This run uses the ASAP7 PDK with modified .lib files. The gates' delay, capacitance and power values were changed, so the results differ from those of the original ASAP7. The other PDK files (.lef, .gds, wire RC) are unchanged.

### src/rtl/shift_pulse_ctrl.sv
// shift_pulse_ctrl: sequencer for the shift-right LED bar. It issues one
// Reconfigure pulse to refill the bar, then a Shift_right pulse every
// TICK_DIV+1 cycles until the bar reports LED_timeout or stop is seen.
// Optional feature macro: SHIFT_PAUSE_EN (adds the pause input, which
// freezes the interval divider while in WAIT).
module shift_pulse_ctrl #(
  parameter int unsigned TICK_DIV = 50000000,
  parameter int unsigned CNT_W    = 26
) (
  input  logic       clk,
  input  logic       rst,
  input  logic       start,
  input  logic       stop,
  input  logic       LED_timeout,
`ifdef SHIFT_PAUSE_EN
  input  logic       pause,
`endif
  output logic       Reconfigure,
  output logic       Shift_right,
  output logic       busy,
  output logic       done,
  output logic [3:0] shift_count
);

  typedef enum logic [2:0] {
    ST_IDLE    = 3'd0,
    ST_RECONF  = 3'd1,
    ST_WAIT    = 3'd2,
    ST_PULSE   = 3'd3,
    ST_TIMEOUT = 3'd4
  } state_t;

  localparam logic [CNT_W-1:0] DIV_ZERO = {CNT_W{1'b0}};
  localparam logic [CNT_W-1:0] DIV_ONE  = CNT_W'(1);
  localparam logic [CNT_W-1:0] DIV_LAST = CNT_W'(TICK_DIV - 1);
  localparam logic [3:0]       CNT_MAX  = 4'd15;

  state_t           state_r;
  state_t           state_s;
  logic [CNT_W-1:0] div_r;
  logic [CNT_W-1:0] div_s;
  logic [3:0]       count_s;
  logic             done_s;
  logic             pause_s;

`ifdef SHIFT_PAUSE_EN
  assign pause_s = pause;
`else
  assign pause_s = 1'b0;
`endif

  // Next-state, divider, pulse counter and done-flag decisions.
  always_comb begin
    state_s = state_r;
    div_s   = div_r;
    count_s = shift_count;
    done_s  = done;
    case (state_r)
      ST_IDLE: begin
        if (stop) begin
          state_s = ST_IDLE;
        end else if (start) begin
          state_s = ST_RECONF;
          div_s   = DIV_ZERO;
          count_s = 4'd0;
          done_s  = 1'b0;
        end else begin
          state_s = ST_IDLE;
        end
      end
      ST_RECONF: begin
        div_s = DIV_ZERO;
        if (stop) begin
          state_s = ST_IDLE;
        end else begin
          state_s = ST_WAIT;
        end
      end
      ST_WAIT: begin
        if (stop) begin
          state_s = ST_IDLE;
          div_s   = DIV_ZERO;
        end else if (LED_timeout) begin
          // The bar has drained: timeout wins over a coincident tick.
          state_s = ST_TIMEOUT;
          div_s   = DIV_ZERO;
          done_s  = 1'b1;
        end else if (pause_s) begin
          div_s = div_r;
        end else if (div_r == DIV_LAST) begin
          state_s = ST_PULSE;
          div_s   = DIV_ZERO;
        end else begin
          div_s = div_r + DIV_ONE;
        end
      end
      ST_PULSE: begin
        // The pulse of this cycle is counted even when stop aborts the session.
        if (shift_count != CNT_MAX) begin
          count_s = shift_count + 4'd1;
        end else begin
          count_s = shift_count;
        end
        if (stop) begin
          state_s = ST_IDLE;
        end else begin
          state_s = ST_WAIT;
        end
      end
      ST_TIMEOUT: begin
        state_s = ST_IDLE;
      end
      default: begin
        state_s = ST_IDLE;
        div_s   = DIV_ZERO;
      end
    endcase
  end

  // State, divider and registered Moore outputs (decoded from next state).
  always_ff @(posedge clk) begin
    if (!rst) begin
      state_r     <= ST_IDLE;
      div_r       <= DIV_ZERO;
      shift_count <= 4'd0;
      done        <= 1'b0;
      Reconfigure <= 1'b0;
      Shift_right <= 1'b0;
      busy        <= 1'b0;
    end else begin
      state_r     <= state_s;
      div_r       <= div_s;
      shift_count <= count_s;
      done        <= done_s;
      Reconfigure <= (state_s == ST_RECONF);
      Shift_right <= (state_s == ST_PULSE);
      busy        <= (state_s == ST_RECONF) || (state_s == ST_WAIT) ||
                     (state_s == ST_PULSE);
    end
  end

endmodule

### config.mk
export PLATFORM = asap7
export DESIGN_NAME = shift_pulse_ctrl
export DESIGN_NICKNAME = d
export VERILOG_FILES = /design/src/rtl/shift_pulse_ctrl.sv
export SDC_FILE = /design/constraint.sdc
export NUM_CORES = 1
export LEC_CHECK = 0
export ABC_CLOCK_PERIOD_IN_PS = 660
export BUFFER_PORTS_ARGS = -buffer_cell BUFx2_ASAP7_75t_R
export CORE_MARGIN = 1
export CORE_UTILIZATION = 30
export CORNER = WC
export DETAILED_ROUTE_END_ITERATION = 7
export PLACE_DENSITY = 0.44
export RECOVER_POWER = 50
export SETUP_SLACK_MARGIN = 30.0
export SLEW_MARGIN = 10
export SYNTH_ARGS = -nofsm -noshare
export SYNTH_HDL_FRONTEND = slang
export SYNTH_SLANG_ARGS = --single-unit
export WC_NLDM_LIB_FILES = /design/modified/asap7sc7p5t_AO_RVT_SS_nldm_211120.lib /design/modified/asap7sc7p5t_INVBUF_RVT_SS_nldm_220122.lib /design/modified/asap7sc7p5t_OA_RVT_SS_nldm_211120.lib /design/modified/asap7sc7p5t_SIMPLE_RVT_SS_nldm_211120.lib /design/modified/asap7sc7p5t_SEQ_RVT_SS_nldm_220123.lib
### constraint.sdc
# times in ps, capacitances in fF
create_clock -name clk -period 660 [get_ports clk]
set_input_delay 33 -clock clk [delete_from_list [all_inputs] [get_ports clk]]
set_output_delay 33 -clock clk [all_outputs]
set_load 2 [all_outputs]
### asap7_excerpts/config.mk
# Some lines of asap7/config.mk
# The design's config.mk overrides what is set with ?=.
export DONT_USE_CELLS          = *x1p*_ASAP7* *xp*_ASAP7*
export DONT_USE_CELLS          += SDF* ICG*
export PLACE_DENSITY ?= 0.60
export MIN_ROUTING_LAYER       ?= M2
export MIN_CLK_ROUTING_LAYER   ?= M4
export MAX_ROUTING_LAYER       ?= M7
### asap7_excerpts/tech.lef
# Some lines of asap7/lef/asap7_tech_1x_201209.lef
LAYER M1
  TYPE ROUTING ;
  DIRECTION VERTICAL ;
  PITCH 0.036 ;
  WIDTH 0.018 ;
END M1
LAYER M2
  TYPE ROUTING ;
  DIRECTION HORIZONTAL ;
  WIDTH 0.018 ;
  PITCH 0.045 0.036 ;
END M2
LAYER M3
  TYPE ROUTING ;
  DIRECTION VERTICAL ;
  PITCH 0.036 ;
  WIDTH 0.018 ;
END M3
LAYER M4
  TYPE ROUTING ;
  DIRECTION HORIZONTAL ;
  PITCH 0.048 ;
  WIDTH 0.024 ;
END M4
LAYER M5
  TYPE ROUTING ;
  DIRECTION VERTICAL ;
  PITCH 0.048 ;
  WIDTH 0.024 ;
END M5
LAYER M6
  TYPE ROUTING ;
  DIRECTION HORIZONTAL ;
  PITCH 0.064 ;
  WIDTH 0.032 ;
END M6
LAYER M7
  TYPE ROUTING ;
  DIRECTION VERTICAL ;
  PITCH 0.064 ;
  WIDTH 0.032 ;
  TYPE ROUTING ;
  DIRECTION VERTICAL ;
END M7
# Some lines of asap7/lef/asap7sc7p5t_28_R_1x_220121a.lef
SITE asap7sc7p5t
  CLASS CORE ;
  SIZE 0.054 BY 0.270 ;
END asap7sc7p5t
### asap7_excerpts/setRC.tcl
# Some lines of asap7/setRC.tcl
# Resistance in kohm and capacitance in fF, per um of wire. Final timing uses extracted values instead.
set_layer_rc -layer M2 -resistance 4.62311E-02 -capacitance 1.84542E-01
set_layer_rc -layer M3 -resistance 3.63251E-02 -capacitance 1.53955E-01
set_layer_rc -layer M4 -resistance 2.03083E-02 -capacitance 1.89434E-01
set_layer_rc -layer M5 -resistance 1.93005E-02 -capacitance 1.71593E-01
set_layer_rc -layer M6 -resistance 1.18619E-02 -capacitance 1.76146E-01
set_layer_rc -layer M7 -resistance 1.25311E-02 -capacitance 1.47030E-01
set_wire_rc -signal -resistance 3.23151E-02 -capacitance 1.73323E-01
set_wire_rc -clock -resistance 5.13971E-02 -capacitance 1.44549E-01
### asap7_excerpts/modified/cells.lib
/* Modified .lib (not the original ASAP7 values) */
/* An excerpt, not the whole library; the values are the modified ones that the flow read. Cells:
   for some kinds of gate, the type with the most instances after synthesis (run 1). It also covers
   part of the worst setup path after synthesis (run 1). Some of that path's arcs have their delay
   table, with only the index points near the path's slews and loads. Of an arc's conditions, only
   those that set its delay on the path are kept. The other tables are samples, cut to their first
   index points. All files have the units and conditions of the first. Other cells, attributes and
   tables are omitted. */
/* /design/modified/asap7sc7p5t_AO_RVT_SS_nldm_211120.lib (modified) */
library (asap7sc7p5t_AO_RVT_SS_nldm_211120) {
  delay_model : table_lookup;
  capacitive_load_unit (1,ff);
  leakage_power_unit : "1pW";
  time_unit : "1ps";
  voltage_unit : "1V";
  nom_voltage : 0.63;
  lu_table_template (delay_template_7x7_x1) {
    variable_1 : input_net_transition;
    variable_2 : total_output_net_capacitance;
  }
  cell (AO21x1_ASAP7_75t_R) {
    area : 0.08748;
    leakage_power () {
      value : 2281.67;
    }
    pin (Y) {
      direction : output;
      function : "(A1 * A2) + (B)";
    }
    pin (A1) {
      direction : input;
      capacitance : 0.653423;
      rise_capacitance : 0.653423;
      fall_capacitance : 0.643966;
    }
    pin (A2) {
      direction : input;
      capacitance : 0.67088;
      rise_capacitance : 0.670578;
      fall_capacitance : 0.67088;
    }
    pin (B) {
      direction : input;
      capacitance : 0.672009;
      rise_capacitance : 0.667183;
      fall_capacitance : 0.672009;
    }
  }
  cell (AO32x2_ASAP7_75t_R) {
    area : 0.13122;
    pin (Y) {
      direction : output;
      function : "(A1 * A2 * A3) + (B1 * B2)";
      timing () {
        related_pin : "A3";
        timing_sense : positive_unate;
        timing_type : combinational;
        when : "(A1 * A2 * B1 * !B2)";
        cell_fall (delay_template_7x7_x1) {
          index_1 ("40, 80");
          index_2 ("2.88, 5.76, 11.52");
          values ( \
            "79.6729, 90.8323, 109.272", \
            "90.8784, 102.062, 120.471" \
          );
        }
      }
    }
    pin (A1) {
      direction : input;
      capacitance : 0.600972;
      rise_capacitance : 0.59744;
      fall_capacitance : 0.600972;
    }
    pin (A2) {
      direction : input;
      capacitance : 0.486797;
      rise_capacitance : 0.486797;
      fall_capacitance : 0.482804;
    }
    pin (A3) {
      direction : input;
      capacitance : 0.546792;
      rise_capacitance : 0.546792;
      fall_capacitance : 0.541665;
    }
    pin (B1) {
      direction : input;
      capacitance : 0.529553;
      rise_capacitance : 0.529417;
      fall_capacitance : 0.529553;
    }
    pin (B2) {
      direction : input;
      capacitance : 0.474104;
      rise_capacitance : 0.474104;
      fall_capacitance : 0.469508;
    }
  }
}
/* /design/modified/asap7sc7p5t_INVBUF_RVT_SS_nldm_220122.lib (modified) */
library (asap7sc7p5t_INVBUF_RVT_SS_nldm_211120) {
  lu_table_template (delay_template_7x7_x1) {
    variable_1 : input_net_transition;
    variable_2 : total_output_net_capacitance;
  }
  cell (BUFx2_ASAP7_75t_R) {
    area : 0.0729;
    leakage_power () {
      value : 3394.62;
    }
    pin (Y) {
      direction : output;
      function : "A";
    }
    pin (A) {
      direction : input;
      capacitance : 0.521695;
      rise_capacitance : 0.521695;
      fall_capacitance : 0.521566;
    }
  }
  cell (BUFx6f_ASAP7_75t_R) {
    area : 0.1458;
    pin (Y) {
      direction : output;
      function : "A";
      timing () {
        related_pin : "A";
        timing_sense : positive_unate;
        timing_type : combinational;
        cell_fall (delay_template_7x7_x1) {
          index_1 ("40, 80");
          index_2 ("2.88, 5.76");
          values ( \
            "41.399, 45.3516", \
            "53.152, 57.4018" \
          );
        }
      }
    }
    pin (A) {
      direction : input;
      capacitance : 1.15282;
      rise_capacitance : 1.15282;
      fall_capacitance : 1.15156;
    }
  }
  cell (INVx1_ASAP7_75t_R) {
    area : 0.04374;
    leakage_power () {
      value : 1485.03;
    }
    pin (Y) {
      direction : output;
      function : "!A";
      timing () {
        related_pin : "A";
        timing_sense : negative_unate;
        timing_type : combinational;
        cell_rise (delay_template_7x7_x1) {
          index_1 ("5, 10");
          index_2 ("0.72, 1.44");
          values ( \
            "12.3207, 18.1329", \
            "14.5148, 20.3671" \
          );
        }
      }
    }
    pin (A) {
      direction : input;
      capacitance : 0.572978;
      rise_capacitance : 0.572978;
      fall_capacitance : 0.572331;
    }
  }
}
/* /design/modified/asap7sc7p5t_OA_RVT_SS_nldm_211120.lib (modified) */
library (asap7sc7p5t_OA_RVT_SS_nldm_211120) {
  lu_table_template (delay_template_7x7_x1) {
    variable_1 : input_net_transition;
    variable_2 : total_output_net_capacitance;
  }
  power_lut_template (power_template_7x7_x1) {
    variable_1 : input_transition_time;
    variable_2 : total_output_net_capacitance;
  }
  cell (OA211x2_ASAP7_75t_R) {
    area : 0.11664;
    pin (Y) {
      direction : output;
      function : "(A1 * B * C) + (A2 * B * C)";
      timing () {
        related_pin : "C";
        timing_sense : positive_unate;
        timing_type : combinational;
        when : "(A1 * A2 * B)";
        cell_fall (delay_template_7x7_x1) {
          index_1 ("10, 20, 40");
          index_2 ("1.44, 2.88, 5.76");
          values ( \
            "69.4048, 77.0685, 89.0901", \
            "73.5121, 81.1884, 93.1509", \
            "82.5679, 90.2012, 102.219" \
          );
        }
      }
    }
    pin (A1) {
      direction : input;
      capacitance : 0.592799;
      rise_capacitance : 0.589571;
      fall_capacitance : 0.592799;
    }
    pin (A2) {
      direction : input;
      capacitance : 0.630638;
      rise_capacitance : 0.630638;
      fall_capacitance : 0.630048;
    }
    pin (B) {
      direction : input;
      capacitance : 0.478074;
      rise_capacitance : 0.478074;
      fall_capacitance : 0.471515;
    }
    pin (C) {
      direction : input;
      capacitance : 0.491454;
      rise_capacitance : 0.491454;
      fall_capacitance : 0.482432;
    }
  }
  cell (OAI21x1_ASAP7_75t_R) {
    area : 0.11664;
    leakage_power () {
      value : 3226.56;
    }
    pin (Y) {
      direction : output;
      function : "(!A1 * !A2) + (!B)";
      internal_power () {
        related_pin : "B";
        when : "(!A1 * A2)";
        rise_power (power_template_7x7_x1) {
          index_1 ("5, 10");
          index_2 ("0.72, 1.44, 2.88");
          values ( \
            "0.25771, 0.260934, 0.263764", \
            "0.253129, 0.256347, 0.260909" \
          );
        }
      }
    }
    pin (A1) {
      direction : input;
      capacitance : 1.34699;
      rise_capacitance : 1.34699;
      fall_capacitance : 1.33421;
    }
    pin (A2) {
      direction : input;
      capacitance : 1.14542;
      rise_capacitance : 1.14542;
      fall_capacitance : 1.14297;
    }
    pin (B) {
      direction : input;
      capacitance : 1.5295;
      rise_capacitance : 1.5283;
      fall_capacitance : 1.5295;
    }
  }
}
/* /design/modified/asap7sc7p5t_SIMPLE_RVT_SS_nldm_211120.lib (modified) */
library (asap7sc7p5t_SIMPLE_RVT_SS_nldm_211120) {
  lu_table_template (delay_template_7x7_x1) {
    variable_1 : input_net_transition;
    variable_2 : total_output_net_capacitance;
  }
  power_lut_template (power_template_7x7_x1) {
    variable_1 : input_transition_time;
    variable_2 : total_output_net_capacitance;
  }
  cell (AND3x1_ASAP7_75t_R) {
    area : 0.08748;
    leakage_power () {
      value : 3226.69;
    }
    pin (Y) {
      direction : output;
      function : "(A * B * C)";
      timing () {
        related_pin : "A";
        timing_sense : positive_unate;
        timing_type : combinational;
        cell_rise (delay_template_7x7_x1) {
          index_1 ("5, 10, 20");
          index_2 ("0.72, 1.44");
          values ( \
            "22.6541, 26.7752", \
            "23.5092, 27.606", \
            "25.4694, 29.5782" \
          );
        }
      }
    }
    pin (A) {
      direction : input;
      capacitance : 0.499288;
      rise_capacitance : 0.497812;
      fall_capacitance : 0.499288;
    }
    pin (B) {
      direction : input;
      capacitance : 0.465131;
      rise_capacitance : 0.465131;
      fall_capacitance : 0.456805;
    }
    pin (C) {
      direction : input;
      capacitance : 0.464412;
      rise_capacitance : 0.464412;
      fall_capacitance : 0.454478;
    }
  }
  cell (NAND2x1_ASAP7_75t_R) {
    area : 0.08748;
    leakage_power () {
      value : 1876.62;
    }
    pin (Y) {
      direction : output;
      function : "(!A) + (!B)";
      timing () {
        related_pin : "A";
        timing_sense : negative_unate;
        timing_type : combinational;
        cell_rise (delay_template_7x7_x1) {
          index_1 ("5, 10, 20");
          index_2 ("0.72, 1.44");
          values ( \
            "15.5491, 20.4795", \
            "17.257, 22.2298", \
            "20.9319, 25.8744" \
          );
        }
      }
    }
    pin (A) {
      direction : input;
      capacitance : 0.860156;
      rise_capacitance : 0.860156;
      fall_capacitance : 0.829951;
    }
    pin (B) {
      direction : input;
      capacitance : 0.859733;
      rise_capacitance : 0.859647;
      fall_capacitance : 0.859733;
    }
  }
  cell (NOR2x1_ASAP7_75t_R) {
    area : 0.08748;
    leakage_power () {
      value : 3164.92;
    }
    pin (Y) {
      direction : output;
      function : "(!A * !B)";
      timing () {
        related_pin : "A";
        timing_sense : negative_unate;
        timing_type : combinational;
        cell_rise (delay_template_7x7_x1) {
          index_1 ("5, 10, 20");
          index_2 ("0.72, 1.44, 2.88");
          values ( \
            "11.853, 15.8056, 23.6245", \
            "13.2403, 17.2222, 25.0732", \
            "15.6419, 19.6535, 27.5523" \
          );
        }
      }
    }
    pin (A) {
      direction : input;
      capacitance : 1.25987;
      rise_capacitance : 1.22354;
      fall_capacitance : 1.25987;
    }
    pin (B) {
      direction : input;
      capacitance : 1.28058;
      rise_capacitance : 1.28058;
      fall_capacitance : 1.27827;
    }
  }
  cell (OR3x1_ASAP7_75t_R) {
    area : 0.08748;
    leakage_power () {
      value : 1838.66;
    }
    pin (Y) {
      direction : output;
      function : "(A) + (B) + (C)";
      internal_power () {
        related_pin : "C";
        rise_power (power_template_7x7_x1) {
          index_1 ("5, 10");
          index_2 ("0.72, 1.44, 2.88");
          values ( \
            "0.0629984, 0.065258, 0.0670403", \
            "0.0617392, 0.0639995, 0.0659018" \
          );
        }
      }
    }
    pin (A) {
      direction : input;
      capacitance : 0.631556;
      rise_capacitance : 0.631556;
      fall_capacitance : 0.630705;
    }
    pin (B) {
      direction : input;
      capacitance : 0.587538;
      rise_capacitance : 0.579955;
      fall_capacitance : 0.587538;
    }
    pin (C) {
      direction : input;
      capacitance : 0.588138;
      rise_capacitance : 0.577863;
      fall_capacitance : 0.588138;
    }
  }
  cell (OR4x1_ASAP7_75t_R) {
    area : 0.10206;
    pin (Y) {
      direction : output;
      function : "(A) + (B) + (C) + (D)";
      timing () {
        related_pin : "B";
        timing_sense : positive_unate;
        timing_type : combinational;
        cell_fall (delay_template_7x7_x1) {
          index_1 ("20, 40, 80");
          index_2 ("0.72, 1.44, 2.88, 5.76");
          values ( \
            "52.8713, 58.8161, 68.2994, 84.0135", \
            "56.6315, 62.5649, 72.0709, 87.806", \
            "63.9718, 70.0453, 79.6516, 95.4072" \
          );
        }
      }
    }
    pin (A) {
      direction : input;
      capacitance : 0.637086;
      rise_capacitance : 0.637086;
      fall_capacitance : 0.633846;
    }
    pin (B) {
      direction : input;
      capacitance : 0.586362;
      rise_capacitance : 0.579003;
      fall_capacitance : 0.586362;
    }
    pin (C) {
      direction : input;
      capacitance : 0.581731;
      rise_capacitance : 0.572639;
      fall_capacitance : 0.581731;
    }
    pin (D) {
      direction : input;
      capacitance : 0.603688;
      rise_capacitance : 0.592585;
      fall_capacitance : 0.603688;
    }
  }
  cell (OR5x1_ASAP7_75t_R) {
    area : 0.11664;
    pin (Y) {
      direction : output;
      function : "(A) + (B) + (C) + (D) + (E)";
      timing () {
        related_pin : "C";
        timing_sense : positive_unate;
        timing_type : combinational;
        cell_fall (delay_template_7x7_x1) {
          index_1 ("10, 20, 40");
          index_2 ("0.72, 1.44");
          values ( \
            "64.1786, 70.8373", \
            "65.9214, 72.5628", \
            "69.1025, 75.7639" \
          );
        }
      }
    }
    pin (A) {
      direction : input;
      capacitance : 0.555517;
      rise_capacitance : 0.555517;
      fall_capacitance : 0.553122;
    }
    pin (B) {
      direction : input;
      capacitance : 0.49995;
      rise_capacitance : 0.492778;
      fall_capacitance : 0.49995;
    }
    pin (C) {
      direction : input;
      capacitance : 0.498173;
      rise_capacitance : 0.488837;
      fall_capacitance : 0.498173;
    }
    pin (D) {
      direction : input;
      capacitance : 0.499645;
      rise_capacitance : 0.488649;
      fall_capacitance : 0.499645;
    }
    pin (E) {
      direction : input;
      capacitance : 0.54242;
      rise_capacitance : 0.530287;
      fall_capacitance : 0.54242;
    }
  }
  cell (XOR2x2_ASAP7_75t_R) {
    area : 0.16038;
    leakage_power () {
      value : 4081.5;
    }
    pin (Y) {
      direction : output;
      function : "(A * !B) + (!A * B)";
      timing () {
        related_pin : "A";
        timing_sense : positive_unate;
        timing_type : combinational;
        when : "!B";
        cell_rise (delay_template_7x7_x1) {
          index_1 ("5, 10");
          index_2 ("1.44, 2.88, 5.76");
          values ( \
            "25.5933, 30.3238, 38.4745", \
            "26.7218, 31.4422, 39.5871" \
          );
        }
      }
    }
    pin (A) {
      direction : input;
      capacitance : 0.855728;
      rise_capacitance : 0.791342;
      fall_capacitance : 0.855728;
    }
    pin (B) {
      direction : input;
      capacitance : 0.910168;
      rise_capacitance : 0.910168;
      fall_capacitance : 0.902084;
    }
  }
}
/* /design/modified/asap7sc7p5t_SEQ_RVT_SS_nldm_220123.lib (modified) */
library (asap7sc7p5t_SEQ_RVT_SS_nldm_220123) {
  lu_table_template (delay_template_7x7) {
    variable_1 : input_net_transition;
    variable_2 : total_output_net_capacitance;
  }
  power_lut_template (passive_power_template_7x1) {
    variable_1 : input_transition_time;
  }
  cell (DFFHQNx1_ASAP7_75t_R) {
    area : 0.2916;
    leakage_power () {
      value : 6327.96;
    }
    pin (QN) {
      direction : output;
      function : "IQN";
      timing () {
        related_pin : "CLK";
        timing_sense : non_unate;
        timing_type : rising_edge;
        cell_fall (delay_template_7x7) {
          index_1 ("5, 10");
          index_2 ("2.88, 5.76");
          values ( \
            "67.7471, 82.0267", \
            "69.1133, 83.397" \
          );
        }
      }
    }
    pin (CLK) {
      direction : input;
      capacitance : 0.571697;
      rise_capacitance : 0.571606;
      fall_capacitance : 0.571697;
      internal_power () {
        when : "(!D * !QN)";
        fall_power (passive_power_template_7x1) {
          index_1 ("5, 10, 20");
          values ( \
            "0.333963, 0.332407, 0.329375" \
          );
        }
      }
    }
    pin (D) {
      direction : input;
      capacitance : 0.671649;
      rise_capacitance : 0.671649;
      fall_capacitance : 0.663881;
    }
    ff (IQN,IQNN) {
      clocked_on : "CLK";
      next_state : "!D";
    }
  }
}
Results with the modified .lib:
After elaboration in Yosys (flattened, before gate mapping)
Cells that the tools add are included.
{"block": "classes", "n_addsub": 2, "n_mul": 0, "n_div": 0, "order_cmp": 0, "eq_ne": 14, "shift": 0, "muxes": 22, "bitwise": 1, "reduce_logical": 10}
{"cell": "two-way mux 26 bit", "count": 5}
{"cell": "one-hot mux 26 bit (3 select lines)", "count": 1}
{"cell": "adder 26 x 1 -> 26 bit (second input constant)", "count": 1}
{"cell": "equality test 26 bit (second input constant)", "count": 1}
{"cell": "equality test 3 x 2 -> 1 bit (second input constant)", "count": 4}
{"cell": "two-way mux 4 bit", "count": 3}
{"cell": "inequality test 2 bit (second input constant)", "count": 5}
{"cell": "two-way mux 3 bit", "count": 3}
{"cell": "one-hot mux 3 bit (3 select lines)", "count": 1}
{"cell": "one-hot mux 4 bit (2 select lines)", "count": 1}
{"cell": "equality test 3 x 1 -> 1 bit (second input constant)", "count": 2}
{"cell": "two-way mux 1 bit", "count": 6}
{"cell": "AND reduction 5 bit", "count": 1}
{"cell": "adder 4 x 1 -> 4 bit (second input constant)", "count": 1}
{"cell": "inequality test 4 bit (second input constant)", "count": 1}
{"cell": "AND reduction 4 bit", "count": 1}
{"cell": "nonzero test 2 bit", "count": 2}
{"cell": "OR reduction 2 bit", "count": 2}
{"cell": "equality test 3 bit (second input constant)", "count": 1}
{"cell": "logical NOT 3 bit", "count": 1}
{"cell": "AND reduction 3 bit", "count": 1}
{"cell": "logical OR 1 bit", "count": 2}
{"cell": "two-way mux 2 bit", "count": 1}
{"cell": "one-hot mux 1 bit (2 select lines)", "count": 1}
{"cell": "inverter 1 bit", "count": 1}
{"block": "word_totals", "ff_bits": 37, "latch_bits": 0, "mem_bits_rw": 0, "mem_bits_ro": 0, "in_bits": 5, "out_inout_bits": 8, "wordCells": 56, "mem_count": 0}

Depth between registers and ports, before layout
Gate-level depths: netlist (run 1).
{"block": "logic_depth", "depth_word": 8, "depth_mapped": 8, "mapped_depth_nobuf": 5}

Worst setup path after synthesis (run 1)
No wires, ideal clock.
{"block": "synth_timing", "path_type": "register to register", "startpoint": "register div_r[14]", "endpoint": "register div_r[11]", "setup_time_ps": 8.1, "arrival_time_ps": 471.8, "required_time_ps": 651.9, "slack_ps": 180.0, "path_stages_with_launch": 7, "path_buffers": 1, "synth_period_minus_slack_ps": 480.0, "path_cell_list": "DFFHQNx1 -> OR4x1 -> OR5x1 -> OR4x1 -> AO32x2 -> BUFx6f -> OA211x2"}
{"block": "synth_via", "elab_chain_cells": 5}
{"element": "start, declared", "line": "40", "source": "logic [CNT_W-1:0] div_r;"}
{"element": "start signal, assigned", "line": "132", "source": "div_r <= div_s;"}
{"element": "equality test 26 bit", "line": "90", "source": "end else if (div_r == DIV_LAST) begin"}
{"element": "two-way mux 26 bit", "line": "90"}
{"element": "two-way mux 26 bit", "line": "83", "source": "end else if (LED_timeout) begin"}
{"element": "two-way mux 26 bit", "line": "80", "source": "if (stop) begin"}
{"element": "one-hot mux 26 bit (3 select lines)", "line": "58", "source": "case (state_r)"}
No other way between the ends.
A chain may end at the register's enable or synchronous reset.

Worst setup path after layout (run 1)
{"block": "layout_timing", "startpoint": "register div_r[12]", "endpoint": "register div_r[21]"}
{"block": "layout_via", "elab_chain_cells": 5, "word_cells_on_any_way": 6, "classes_between": "add/sub (1); eq/ne (1); mux (4)"}
{"element": "adder 26 x 1 -> 26 bit / equality test 26 bit (equally long branches)", "line": "94, 90"}
{"element": "two-way mux 26 bit (*)", "line": "90"}
{"element": "two-way mux 26 bit (*)", "line": "83"}
{"element": "two-way mux 26 bit (*)", "line": "80"}
{"element": "one-hot mux 26 bit (3 select lines) (*)", "line": "58"}
Every way passes the cells marked *; elsewhere a longest branch is shown, timed or not.

Use of the excerpt's cells after synthesis (run 1)
{"cell_type": "DFFHQNx1", "count": 37, "total_area_um2": 10.789}
{"cell_type": "INVx1", "count": 23, "total_area_um2": 1.006}
{"cell_type": "OAI21x1", "count": 17, "total_area_um2": 1.983}
{"cell_type": "OR3x1", "count": 14, "total_area_um2": 1.225}
{"cell_type": "OA211x2", "count": 13, "total_area_um2": 1.516}
{"cell_type": "OR4x1", "count": 12, "total_area_um2": 1.225}
{"cell_type": "AND3x1", "count": 11, "total_area_um2": 0.962}
{"cell_type": "AO21x1", "count": 7, "total_area_um2": 0.612}
{"cell_type": "BUFx2", "count": 7, "total_area_um2": 0.510}
{"cell_type": "NAND2x1", "count": 6, "total_area_um2": 0.525}
{"cell_type": "XOR2x2", "count": 5, "total_area_um2": 0.802}
{"cell_type": "OR5x1", "count": 5, "total_area_um2": 0.583}
{"cell_type": "NOR2x1", "count": 2, "total_area_um2": 0.175}
{"cell_type": "BUFx6f", "count": 1, "total_area_um2": 0.146}
{"cell_type": "AO32x2", "count": 1, "total_area_um2": 0.131}
{"cell_type": "other types (10)", "count": 30, "total_area_um2": 3.149}
{"cell_type": "all cells", "count": 191, "total_area_um2": 25.340}

Cell delays on the worst setup path before layout (run 1)
No wires, ideal clock.
{"block": "synth_path_start", "path_type": "register to register", "launch_clk_at_ps": 0.0}
{"cell_type": "DFFHQNx1", "arc": "CLK to QN", "edge_in_out": "rise to fall", "input_slew_ps": 0.0, "fanout": 4, "load_fF": 3.38, "arc_delay_ps": 68.8, "t_out_ps": 68.8}
{"cell_type": "OR4x1", "arc": "B to Y", "edge_in_out": "fall to fall", "input_slew_ps": 44.7, "fanout": 2, "load_fF": 2.15, "arc_delay_ps": 68.1, "t_out_ps": 137.0}
{"cell_type": "OR5x1", "arc": "C to Y", "edge_in_out": "fall to fall", "input_slew_ps": 34.9, "fanout": 1, "load_fF": 0.59, "arc_delay_ps": 67.1, "t_out_ps": 204.0}
{"cell_type": "OR4x1", "arc": "B to Y", "edge_in_out": "fall to fall", "input_slew_ps": 23.2, "fanout": 3, "load_fF": 2.98, "arc_delay_ps": 69.5, "t_out_ps": 273.5}
{"cell_type": "AO32x2", "arc": "A3 to Y", "edge_in_out": "fall to fall", "input_slew_ps": 42.4, "fanout": 7, "load_fF": 4.09, "arc_delay_ps": 85.0, "t_out_ps": 358.5}
{"cell_type": "BUFx6f", "arc": "A to Y", "edge_in_out": "fall to fall", "input_slew_ps": 41.0, "fanout": 10, "load_fF": 4.86, "arc_delay_ps": 44.4, "t_out_ps": 402.9}
{"cell_type": "OA211x2", "arc": "C to Y", "edge_in_out": "fall to fall", "input_slew_ps": 18.8, "fanout": 1, "load_fF": 0.66, "arc_delay_ps": 68.9, "t_out_ps": 471.8}
{"block": "synth_capture", "arrival_time_ps": 471.8, "required_time_ps": 651.9, "slack_ps": 180.0}

Results with the modified .lib:
==> flow_metrics.env, run 1 <==
export IMPL_track_usage=0.0436
export IMPL_p_per_area_nw_per_um2=2650
export IMPL_hold_path_class="in -> reg"
export IMPL_leakagePower_nw=614
export IMPL_drive_gt1_frac=0.296
export IMPL_wl_m2_um=189
export IMPL_fin_hold_ws_ps=10.9
export IMPL_dr_total_vias=1658
export IMPL_ys_ff_latch=37
export IMPL_worst_pin_slew_ps=270
export IMPL_crit_chain="OR4x1 -> OR5x1 -> OR4x1 -> AO32x2 -> OA211x2"
export IMPL_cp_common_cell="OR4x1"
export IMPL_worst_ep_arrival_time_ps=633
export IMPL_p_int_mw=0.0515
export IMPL_cts_sinks=37
export IMPL_first_iter_violations=75
export IMPL_min_period_over_period=0.819
export IMPL_final_hold_violation_count=0
export IMPL_first_pass_iters=3
export IMPL_num_rows=33
export IMPL_grt_pass1_vias=1616
export IMPL_viasPerCell=6.10
export IMPL_outcome="finished, final reports clean"
export IMPL_yosys_warnings=1
export IMPL_syn_inst=191
export IMPL_cts_setup_buffers=0
export IMPL_portBuffers=12
export IMPL_setup_violations_final=0
export IMPL_initial_core_util=0.312
export IMPL_die_x_um=11.2
export IMPL_fin_total_pwr_mw=0.0750
export IMPL_drv_cap=0
export IMPL_critical_path_class="reg -> reg"
export IMPL_worstPathRequired_ps=753
export IMPL_totalWireLength_um=426
export IMPL_cts_resized_gates=0
export IMPL_grt_pass1_wl_um=704
export IMPL_slowest_delay_ps=122
export IMPL_gr_total_overflow=0
export IMPL_insertion_delay_ps=96
export IMPL_ios=13
export IMPL_drc_errors=0
export IMPL_wl_m3_um=204
export IMPL_fin_nets=211
export IMPL_clock_skew_ps=9.55
export IMPL_ant_nets=0
export IMPL_core_area_sq_um=81.3
export IMPL_wl_m4_um=24
export IMPL_endpoint_kind="register"
export IMPL_clk_pin_slew_worst_paths_ps=71
export IMPL_power_frac_comb=0.076
export IMPL_seq_area_frac_synth=0.426
export IMPL_numCtsBuffers=5
export IMPL_diodes=0
export IMPL_rsz0062_at_grt="no"
export IMPL_dp_hpwl_um=309
export IMPL_p_sw_frac=0.305
export IMPL_cp_max_fo=25
export IMPL_start_kind="register"
export IMPL_ir_drop_v=0.000955
export IMPL_slowest_stage="AO32x2"
export IMPL_ys_types=25
export IMPL_cts_root_buf="BUFx2"
export IMPL_maxSlewViolCount=0
export IMPL_slew_headroom=0.157
export IMPL_p_switching_mw=0.0229
export IMPL_synth_area_per_cell_sq_um=0.133
export IMPL_p_clk_frac=0.397
export IMPL_wire_per_inst_um=1.57
export IMPL_min_period_ps=540
export IMPL_max_freq_mhz=1850
export IMPL_cts_tree="done"
export IMPL_tns_ps=0
export IMPL_h_tree_depth=2
export IMPL_die_area_sq_um=125
export IMPL_gp_congestion=0.505
export IMPL_grt_max_degree=26
export IMPL_fillers=394
export IMPL_cts_buffer_depth=2
export IMPL_share_seq_of_total_power=0.527
export IMPL_die_h_um=11.2
export IMPL_syn_area_sq_um=25.3
export IMPL_syn2layout_area_growth_pct=11.7
export IMPL_syn_num_nets=196
## final cells by class
| cell class | instances | area (sq um) | share of cell area |
|---|---|---|---|
| clock buffers | 6 | 0.510 | 0.0180 |
| clock inverters | 1 | 0.0437 | 0.00154 |
| inverters | 23 | 1.01 | 0.0355 |
| multi-input cells | 122 | 12.8 | 0.452 |
| flip-flops and latches | 37 | 10.8 | 0.381 |
| well taps | 66 | 1.92 | 0.0680 |
| repair buffers | 17 | 1.24 | 0.0438 |
## power groups by stage
stage                     Clock (mW)  Combinational, mW  Sequential (mW)
after floorplan                    0            0.00468           0.0411
after global placement             0            0.00539           0.0411
after detailed placement           0            0.00540           0.0411
after CTS                     0.0308            0.00571           0.0395
after global routing          0.0327            0.00600           0.0396
final                         0.0298            0.00570           0.0395
## registers in the layout (all words and copies together) (netlist names)
name	count
Shift_right	1
done	1
Reconfigure	1
div_r	26
busy	1
shift_count	4
state_r	3
## synth_stat cells, drive strengths merged
master | instances | area share
NOR2 | 2 | 0.0069
BUF | 9 | 0.029
AOI211 | 1 | 0.0069
DFFHQN | 37 | 0.43
OR5 | 5 | 0.023
AND3 | 11 | 0.038
OA211 | 13 | 0.060
AO21 | 7 | 0.024
AO32 | 1 | 0.0052
NOR3 | 1 | 0.0063
OR3 | 14 | 0.048
AOI22 | 1 | 0.0058
OA31 | 1 | 0.0086
INV | 23 | 0.040
XOR2 | 5 | 0.032
OR4 | 12 | 0.048
OAI21 | 17 | 0.078
AND4 | 3 | 0.012
NAND2 | 6 | 0.021
AND2 | 9 | 0.031
AOI21 | 4 | 0.018
OA21 | 1 | 0.0040
OR2 | 8 | 0.028
## critical path: cells and delay by family (launching register included)
family | cells | cell delay (ps)
AOI/OAI and AO/OA | 2 | 233
DFF | 1 | 86
and+or+nand+nor | 3 | 215
## cell usage in the layout, fill, tap and decap left out
master | synthesis | layout
AND2x2 | 9 | 9
AND3x1 | 11 | 11
AND4x1 | 3 | 3
AO21x1 | 7 | 7
AO32x2 | 1 | 1
AOI211x1 | 1 | 1
AOI21x1 | 4 | 4
AOI22x1 | 1 | 1
BUFx2 | 7 | 22
BUFx6f | 1 | 1
DFFHQNx1 | 37 | 37
INVx1 | 23 | 24
NAND2x1 | 6 | 6
NOR2x1 | 2 | 2
NOR3x1 | 1 | 1
OA211x2 | 13 | 13
OA21x2 | 1 | 1
OA31x2 | 1 | 1
OAI21x1 | 17 | 17
OR2x2 | 8 | 8
OR3x1 | 14 | 14
OR4x1 | 12 | 12
OR5x1 | 5 | 5
XOR2x2 | 5 | 5
## timing repair
item                                    4_1_cts  5_1_grt
hold buffers                                  4        1
endpoints found under the hold margin         4        1
endpoints found under the setup margin        0        0
## final timing paths
kind	start	slack, ps	depth (start not counted)	endpoint
worst max-delay path	div_r[12]$_SDFFE_PN0P_	120	5	div_r[21]$_SDFFE_PN0P_
worst min-delay path	stop	11	4	state_r[1]$_SDFF_PN0_
worst max register to register	div_r[12]$_SDFFE_PN0P_	120	5	div_r[21]$_SDFFE_PN0P_
worst min register to register	div_r[3]$_SDFFE_PN0P_	77	2	div_r[3]$_SDFFE_PN0P_
## stage by stage
stage / setup WS [ps] / instance area (sq um) / cells / utilization
floorplan: 180 / 25.3 / 191 / -
global placement: 135 / 27.4 / 260 / 0.337
detailed placement: 131 / 27.4 / 260 / 0.337
CTS: 118 / 28.2 / 271 / 0.347
global route: 105 / 28.3 / 272 / 0.348
finish: 120 / 28.3 / 272 / 0.348
## logic make-up (layout without fill, tap and decap cells)
| logic type | after synthesis | after routing | share of synthesized area |
|---|---|---|---|
| AND/OR/NAND/NOR | 71 | 71 | 0.262 |
| AO/OA/AOI/OAI | 46 | 46 | 0.211 |
| flip-flops | 37 | 37 | 0.426 |
| buffers and inverters | 32 | 47 | 0.0690 |
| XOR/XNOR | 5 | 5 | 0.0316 |
## layer usage
metal | vias to the layer above | share of wire | global-route usage
M1 | 704 | - | -
M2 | 892 | 0.44 | 0.0979
M3 | 51 | 0.48 | 0.0853
M4 | 11 | 0.056 | 0.0175
M5 | 0 | 0.016 | 0.0118
M6 | 0 | 0 | 0
M7 | - | 0 | 0
Note: power is estimated with default switching activity, not from simulation.
==> inputs of run 2 (changes only) <==
--- a/config.mk
+++ b/config.mk
@@ -5,7 +5,7 @@
 export SDC_FILE = /design/constraint.sdc
 export NUM_CORES = 1
 export LEC_CHECK = 0
-export ABC_CLOCK_PERIOD_IN_PS = 660
+export ABC_CLOCK_PERIOD_IN_PS = 500
 export BUFFER_PORTS_ARGS = -buffer_cell BUFx2_ASAP7_75t_R
 export CORE_MARGIN = 1
 export CORE_UTILIZATION = 30
==> constraint.sdc (replaced) <==
# times in ps, capacitances in fF
create_clock -name clk -period 500 [get_ports clk]
set_input_delay 25 -clock clk [delete_from_list [all_inputs] [get_ports clk]]
set_output_delay 25 -clock clk [all_outputs]
set_load 2 [all_outputs]
Results with the modified .lib:
==> run 2 against run 1 <==
- clock skew decreased by 0.16 ps
- critical endpoint is now div_r[13]$_SDFFE_PN0P_
- worst setup slack got worse by 75 ps
- sequential power increased by 32%
- worst hold slack got worse by 5.8 ps
- die area unchanged
- global-route usage increased by 0.30 points
- total power increased by 34%
- combinational power increased by 60%
- critical path type unchanged
- highest routed layer unchanged
- clock-buffer cell count unchanged
- clock power increased by 31%
- first-iteration DRC count decreased by 15%
==> flow_metrics.env, run 2 (same netlist as run 1, synthesis figures left out) <==
export IMPL_outcome="finished, final reports clean"
export IMPL_placed_cells=274
export IMPL_layout_common_cells="DFFHQNx1, BUFx2, INVx1"
export IMPL_insertion_delay_ps=96
export IMPL_min_period_ps=455
export IMPL_first_iter_violations=64
export IMPL_clk_pin_slew_worst_paths_ps=69
export IMPL_grt_pass1_vias=1657
export IMPL_portBuffers=12
export IMPL_wire_per_inst_um=1.60
export IMPL_maxSlewViolCount=0
export IMPL_max_freq_mhz=2200
export IMPL_worst_ep_arrival_time_ps=550
export IMPL_largest_register_ffs=26
export IMPL_die_area_sq_um=125
export IMPL_slowest_stage="OR5x1"
export IMPL_grt_pass1_wl_um=752
export IMPL_reg2reg_from="div_r[1]$_SDFFE_PN0P_"
export IMPL_drv_cap=0
export IMPL_reg2reg_to="div_r[13]$_SDFFE_PN0P_"
export IMPL_hp_start="start"
export IMPL_layout_cells_non_filler=292
export IMPL_wl_m3_um=222
export IMPL_hold_path_class="in -> reg"
export IMPL_wl_m4_um=29
export IMPL_grt_max_degree=18
export IMPL_placed_cell_area_sq_um=28.4
export IMPL_slew_headroom=0.660
export IMPL_syn2layout_area_growth_pct=18.5
export IMPL_cts_sinks=37
export IMPL_p_per_area_nw_per_um2=3330
export IMPL_final_core_util=0.369
export IMPL_reg2reg_depth=5
export IMPL_min_period_over_period=0.911
export IMPL_h_tree_depth=2
export IMPL_drc_errors=0
export IMPL_core_area_sq_um=81.3
export IMPL_top_register="div_r"
export IMPL_hold_depth=4
export IMPL_die_h_um=11.2
export IMPL_setup_violations_final=0
export IMPL_fin_hold_ws_ps=5.09
export IMPL_rrSetupSlack_ps=45
export IMPL_worst_pin_slew_ps=109
export IMPL_clock_skew_ps=9.39
export IMPL_final_common_cell="DFFHQNx1"
export IMPL_die_x_um=11.2
export IMPL_ir_drop_v=0.00106
export IMPL_num_rows=33
export IMPL_fin_total_pwr_mw=0.100
export IMPL_dp_hpwl_um=316
export IMPL_crit_chain="OR2x2 -> OR5x1 -> OR4x1 -> AO32x2 -> OA211x2"
export IMPL_gp_congestion=0.483
export IMPL_fillers=395
export IMPL_viasPerCell=6.10
export IMPL_ant_nets=0
export IMPL_first_pass_iters=2
export IMPL_wl_m2_um=205
export IMPL_diodes=0
export IMPL_totalWireLength_um=466
export IMPL_pre_cts_ws_ps=22.8
export IMPL_critical_path_class="reg -> reg"
export IMPL_cts_root_buf="BUFx2"
export IMPL_gr_total_overflow=0
export IMPL_reg_top3="div_r (26), shift_count (4), state_r (3)"
export IMPL_endpoint_kind="register"
export IMPL_leakagePower_nw=676
export IMPL_ios=13
export IMPL_final_hold_violation_count=0
export IMPL_start_kind="register"
export IMPL_numCtsBuffers=5
export IMPL_worstPathRequired_ps=595
export IMPL_cts_tree="done"
export IMPL_fin_nets=231
export IMPL_slowest_delay_ps=89
export IMPL_setup_slack_ps=44.7
export IMPL_rsz0062_at_grt="no"
export IMPL_initial_core_util=0.312
export IMPL_track_usage=0.0466
export IMPL_tns_ps=0
export IMPL_cts_buffer_depth=2
export IMPL_design_area_sq_um=30.0
export IMPL_cp_max_fo=9
export IMPL_dr_total_vias=1781
export IMPL_whs_endpoint="Reconfigure$_SDFF_PN0_"
export IMPL_drive_gt1_frac=0.354
-- run 2: cell types whose count changed in the layout (fill, tap and decap cells not counted), sizes merged --
cell / previous run / this run
BUF: 23 / 41
AO32: 1 / 3
-- run 2: where the power goes --
part,internal [mW],switching [mW]
clock network,0.0138,0.0253
registers,0.0514,0.000403
logic,0.00369,0.00496
total,0.0688,0.0306
-- run 2: per-layer routing --
metal,vias up,GRT usage,part of all wire
M1,752,-,-
M2,956,0.109,0.44
M3,66,0.0880,0.48
M4,7,0.0175,0.062
M5,0,0.0128,0.017
M6,0,0,0
M7,-,0,0
-- run 2: final cells by class --
class                   count  area (sq um)  area share
clock inverters             1        0.0437     0.00146
well taps                  66          1.92      0.0641
flip-flops and latches     37          10.8       0.359
clock buffers               6         0.510      0.0170
multi-input cells         124          13.0       0.435
inverters                  23          1.01      0.0335
repair buffers             35          2.70      0.0898
-- run 2: worst max-delay path by stage --
stage / startpoint / to
after CTS: div_r[23]$_SDFFE_PN0P_ / div_r[20]$_SDFFE_PN0P_
after global routing: div_r[12]$_SDFFE_PN0P_ / div_r[20]$_SDFFE_PN0P_
after detailed placement: div_r[23]$_SDFFE_PN0P_ / div_r[18]$_SDFFE_PN0P_
after global placement: div_r[23]$_SDFFE_PN0P_ / div_r[21]$_SDFFE_PN0P_
final: div_r[1]$_SDFFE_PN0P_ / div_r[13]$_SDFFE_PN0P_
after floorplan: div_r[20]$_SDFFE_PN0P_ / div_r[11]$_SDFFE_PN0P_
-- run 2: worst max-delay path: cells and delay by family (launching register included) --
| kind | cells | cell delay, ps |
|---|---|---|
| AOI/OAI and AO/OA | 2 | 170 |
| DFF | 1 | 78 |
| and+or+nand+nor | 3 | 204 |
-- run 2: timing repair --
action | 4_1_cts | 5_1_grt
endpoints found under the setup margin | 20 | 19
setup buffers | 1 | 2
pin swaps | 1 | 4
endpoints found under the hold margin | 4 | 0
cloned | 1 | 2
hold buffers | 5 | 0
resized for setup | 4 | 2
==> inputs of run 3 (changes only) <==
--- a/config.mk
+++ b/config.mk
@@ -7,14 +7,16 @@
 export LEC_CHECK = 0
 export ABC_CLOCK_PERIOD_IN_PS = 500
 export BUFFER_PORTS_ARGS = -buffer_cell BUFx2_ASAP7_75t_R
+export CELL_PAD_IN_SITES_DETAIL_PLACEMENT = 1
+export CELL_PAD_IN_SITES_GLOBAL_PLACEMENT = 2
 export CORE_MARGIN = 1
 export CORE_UTILIZATION = 30
 export CORNER = WC
 export DETAILED_ROUTE_END_ITERATION = 7
-export PLACE_DENSITY = 0.44
+export PLACE_DENSITY = 0.61
 export RECOVER_POWER = 50
 export SETUP_SLACK_MARGIN = 30.0
-export SLEW_MARGIN = 10
+export SLEW_MARGIN = 40
 export SYNTH_ARGS = -nofsm -noshare
 export SYNTH_HDL_FRONTEND = slang
 export SYNTH_SLANG_ARGS = --single-unit
Results with the modified .lib:
==> run 3 against run 2 <==
- sequential cell count is the same
- register-to-register slack lost 12 ps
- worst hold slack gained 6.6 ps
- combinational power grew 7.1%
- global-route usage grew 1.0 points
- clock power grew 4%
- wire length grew 19%
- largest cell class unchanged
==> flow_metrics.env, run 3 (same netlist as run 1, synthesis figures left out) <==
export IMPL_worst_pin_slew_ps=104
export IMPL_viasPerCell=6.17
export IMPL_cp_common_cell="OR4x1"
export IMPL_cp_top_family="simple AND/OR/NAND/NOR gates"
export IMPL_max_freq_mhz=2140
export IMPL_track_usage=0.0567
export IMPL_top_register="div_r"
export IMPL_setup_violations_final=0
export IMPL_tns_ps=0
export IMPL_wl_m4_um=22
export IMPL_crit_chain="BUFx3 -> OR4x1 -> OR4x1 -> OR4x1 -> BUFx6f -> OAI21x1 -> OA211x2"
export IMPL_cts_buffer_depth=2
export IMPL_die_area_sq_um=125
export IMPL_design_area_sq_um=30.8
export IMPL_portBuffers=12
export IMPL_cp_max_fo=8
export IMPL_wl_m3_um=296
export IMPL_diodes=0
export IMPL_first_iter_violations=88
export IMPL_outcome="finished, final reports clean"
export IMPL_worst_path_buf_inv=2
export IMPL_h_tree_depth=2
export IMPL_ant_nets=0
export IMPL_core_area_sq_um=81.3
export IMPL_syn2layout_area_growth_pct=21.6
export IMPL_numCtsBuffers=5
export IMPL_ir_drop_v=0.000925
export IMPL_slowest_delay_ps=78
export IMPL_worst_ep_arrival_time_ps=547
export IMPL_cts_root_buf="BUFx2"
export IMPL_die_x_um=11.2
export IMPL_pre_cts_ws_ps=18.4
export IMPL_drv_cap=0
export IMPL_grt_max_degree=18
export IMPL_cts_sinks=37
export IMPL_fin_hold_ws_ps=11.7
export IMPL_gr_total_overflow=0
export IMPL_maxSlewViolCount=0
export IMPL_largest_register_ffs=26
export IMPL_die_h_um=11.2
export IMPL_totalWireLength_um=555
export IMPL_final_common_cell="BUFx2"
export IMPL_wire_per_inst_um=1.83
export IMPL_ios=13
export IMPL_fin_nets=241
export IMPL_cts_tree="done"
export IMPL_final_core_util=0.379
export IMPL_reg_top3="div_r (26), shift_count (4), state_r (3)"
export IMPL_placed_cell_area_sq_um=28.7
export IMPL_hp_start="start"
export IMPL_min_period_ps=467
export IMPL_slew_headroom=0.675
export IMPL_min_period_over_period=0.935
export IMPL_clock_skew_ps=12.9
export IMPL_layout_cells_non_filler=303
export IMPL_start_kind="register"
export IMPL_gp_congestion=0.498
export IMPL_leakagePower_nw=706
export IMPL_slowest_stage="DFFHQNx1"
export IMPL_hold_path_class="in -> reg"
export IMPL_grt_pass1_wl_um=902
export IMPL_rsz0062_at_grt="yes"
export IMPL_wl_m2_um=228
export IMPL_worstSetupStartpoint="div_r[12]$_SDFFE_PN0P_"
export IMPL_setup_slack_ps=32.7
export IMPL_dr_total_vias=1869
export IMPL_endpoint_kind="register"
export IMPL_clk_pin_slew_worst_paths_ps=83
export IMPL_final_hold_violation_count=0
export IMPL_worstPathRequired_ps=580
export IMPL_drive_gt1_frac=0.388
export IMPL_fin_total_pwr_mw=0.103
export IMPL_first_pass_iters=3
export IMPL_layout_common_cells="BUFx2, DFFHQNx1, INVx1"
export IMPL_placed_cells=278
export IMPL_drc_errors=0
export IMPL_num_rows=33
export IMPL_highest_layer="M5"
export IMPL_grt_pass1_vias=1899
export IMPL_dp_hpwl_um=381
export IMPL_p_per_area_nw_per_um2=3330
export IMPL_reg2reg_from="div_r[12]$_SDFFE_PN0P_"
export IMPL_insertion_delay_ps=102
export IMPL_initial_core_util=0.312
export IMPL_critical_path_class="reg -> reg"
run 3: what timing repair did:
action | CTS | global route
resized for setup | 6 | 2
endpoints found under the setup margin | 22 | 19
cloned | 2 | 1
pin swaps | 4 | 11
hold buffers | 8 | 0
endpoints found under the hold margin | 5 | 0
setup buffers | 3 | 3
run 3: layout make-up:
| cell class | count | area (sq um) |
|---|---|---|
| tap | 66 | 1.92 |
| sequential | 37 | 10.8 |
| clock buffer | 5 | 0.365 |
| multi-input combinational | 124 | 13.0 |
| timing repair buffer | 45 | 3.44 |
| clock inverter | 3 | 0.248 |
| fill | 519 | 50.5 |
| inverter | 23 | 1.01 |
run 3: layer usage:
layer	vias to the layer above	track usage
M6	0	0
M5	0	0.0128
M7	-	0
M3	38	0.126
M4	7	0.0169
M2	1051	0.116
M1	773	-
run 3: worst reg2reg max path: stages, from the launching register on:
cell,delay (ps)
DFFHQNx1,78
BUFx3,40
OR4x1,60
OR4x1,66
OR4x1,69
BUFx6f,47
OAI21x1,31
OA211x2,54
run 3: power by group:
group,switching (mW),internal [mW],total [mW]
clock network,0.0290,0.0118,0.0407
logic,0.00523,0.00404,0.00977
registers,0.000410,0.0514,0.0520
total,0.0346,0.0672,0.103
run 3: path summary, 6_finish.rpt:
check	endpoint	slack, ps	depth (start not counted)
worst max-delay path	div_r[20]$_SDFFE_PN0P_	33	7
worst min register to register	div_r[3]$_SDFFE_PN0P_	78	2
worst max register to register	div_r[20]$_SDFFE_PN0P_	33	7
worst min-delay path	shift_count[3]$_SDFFE_PN0P_	12	4
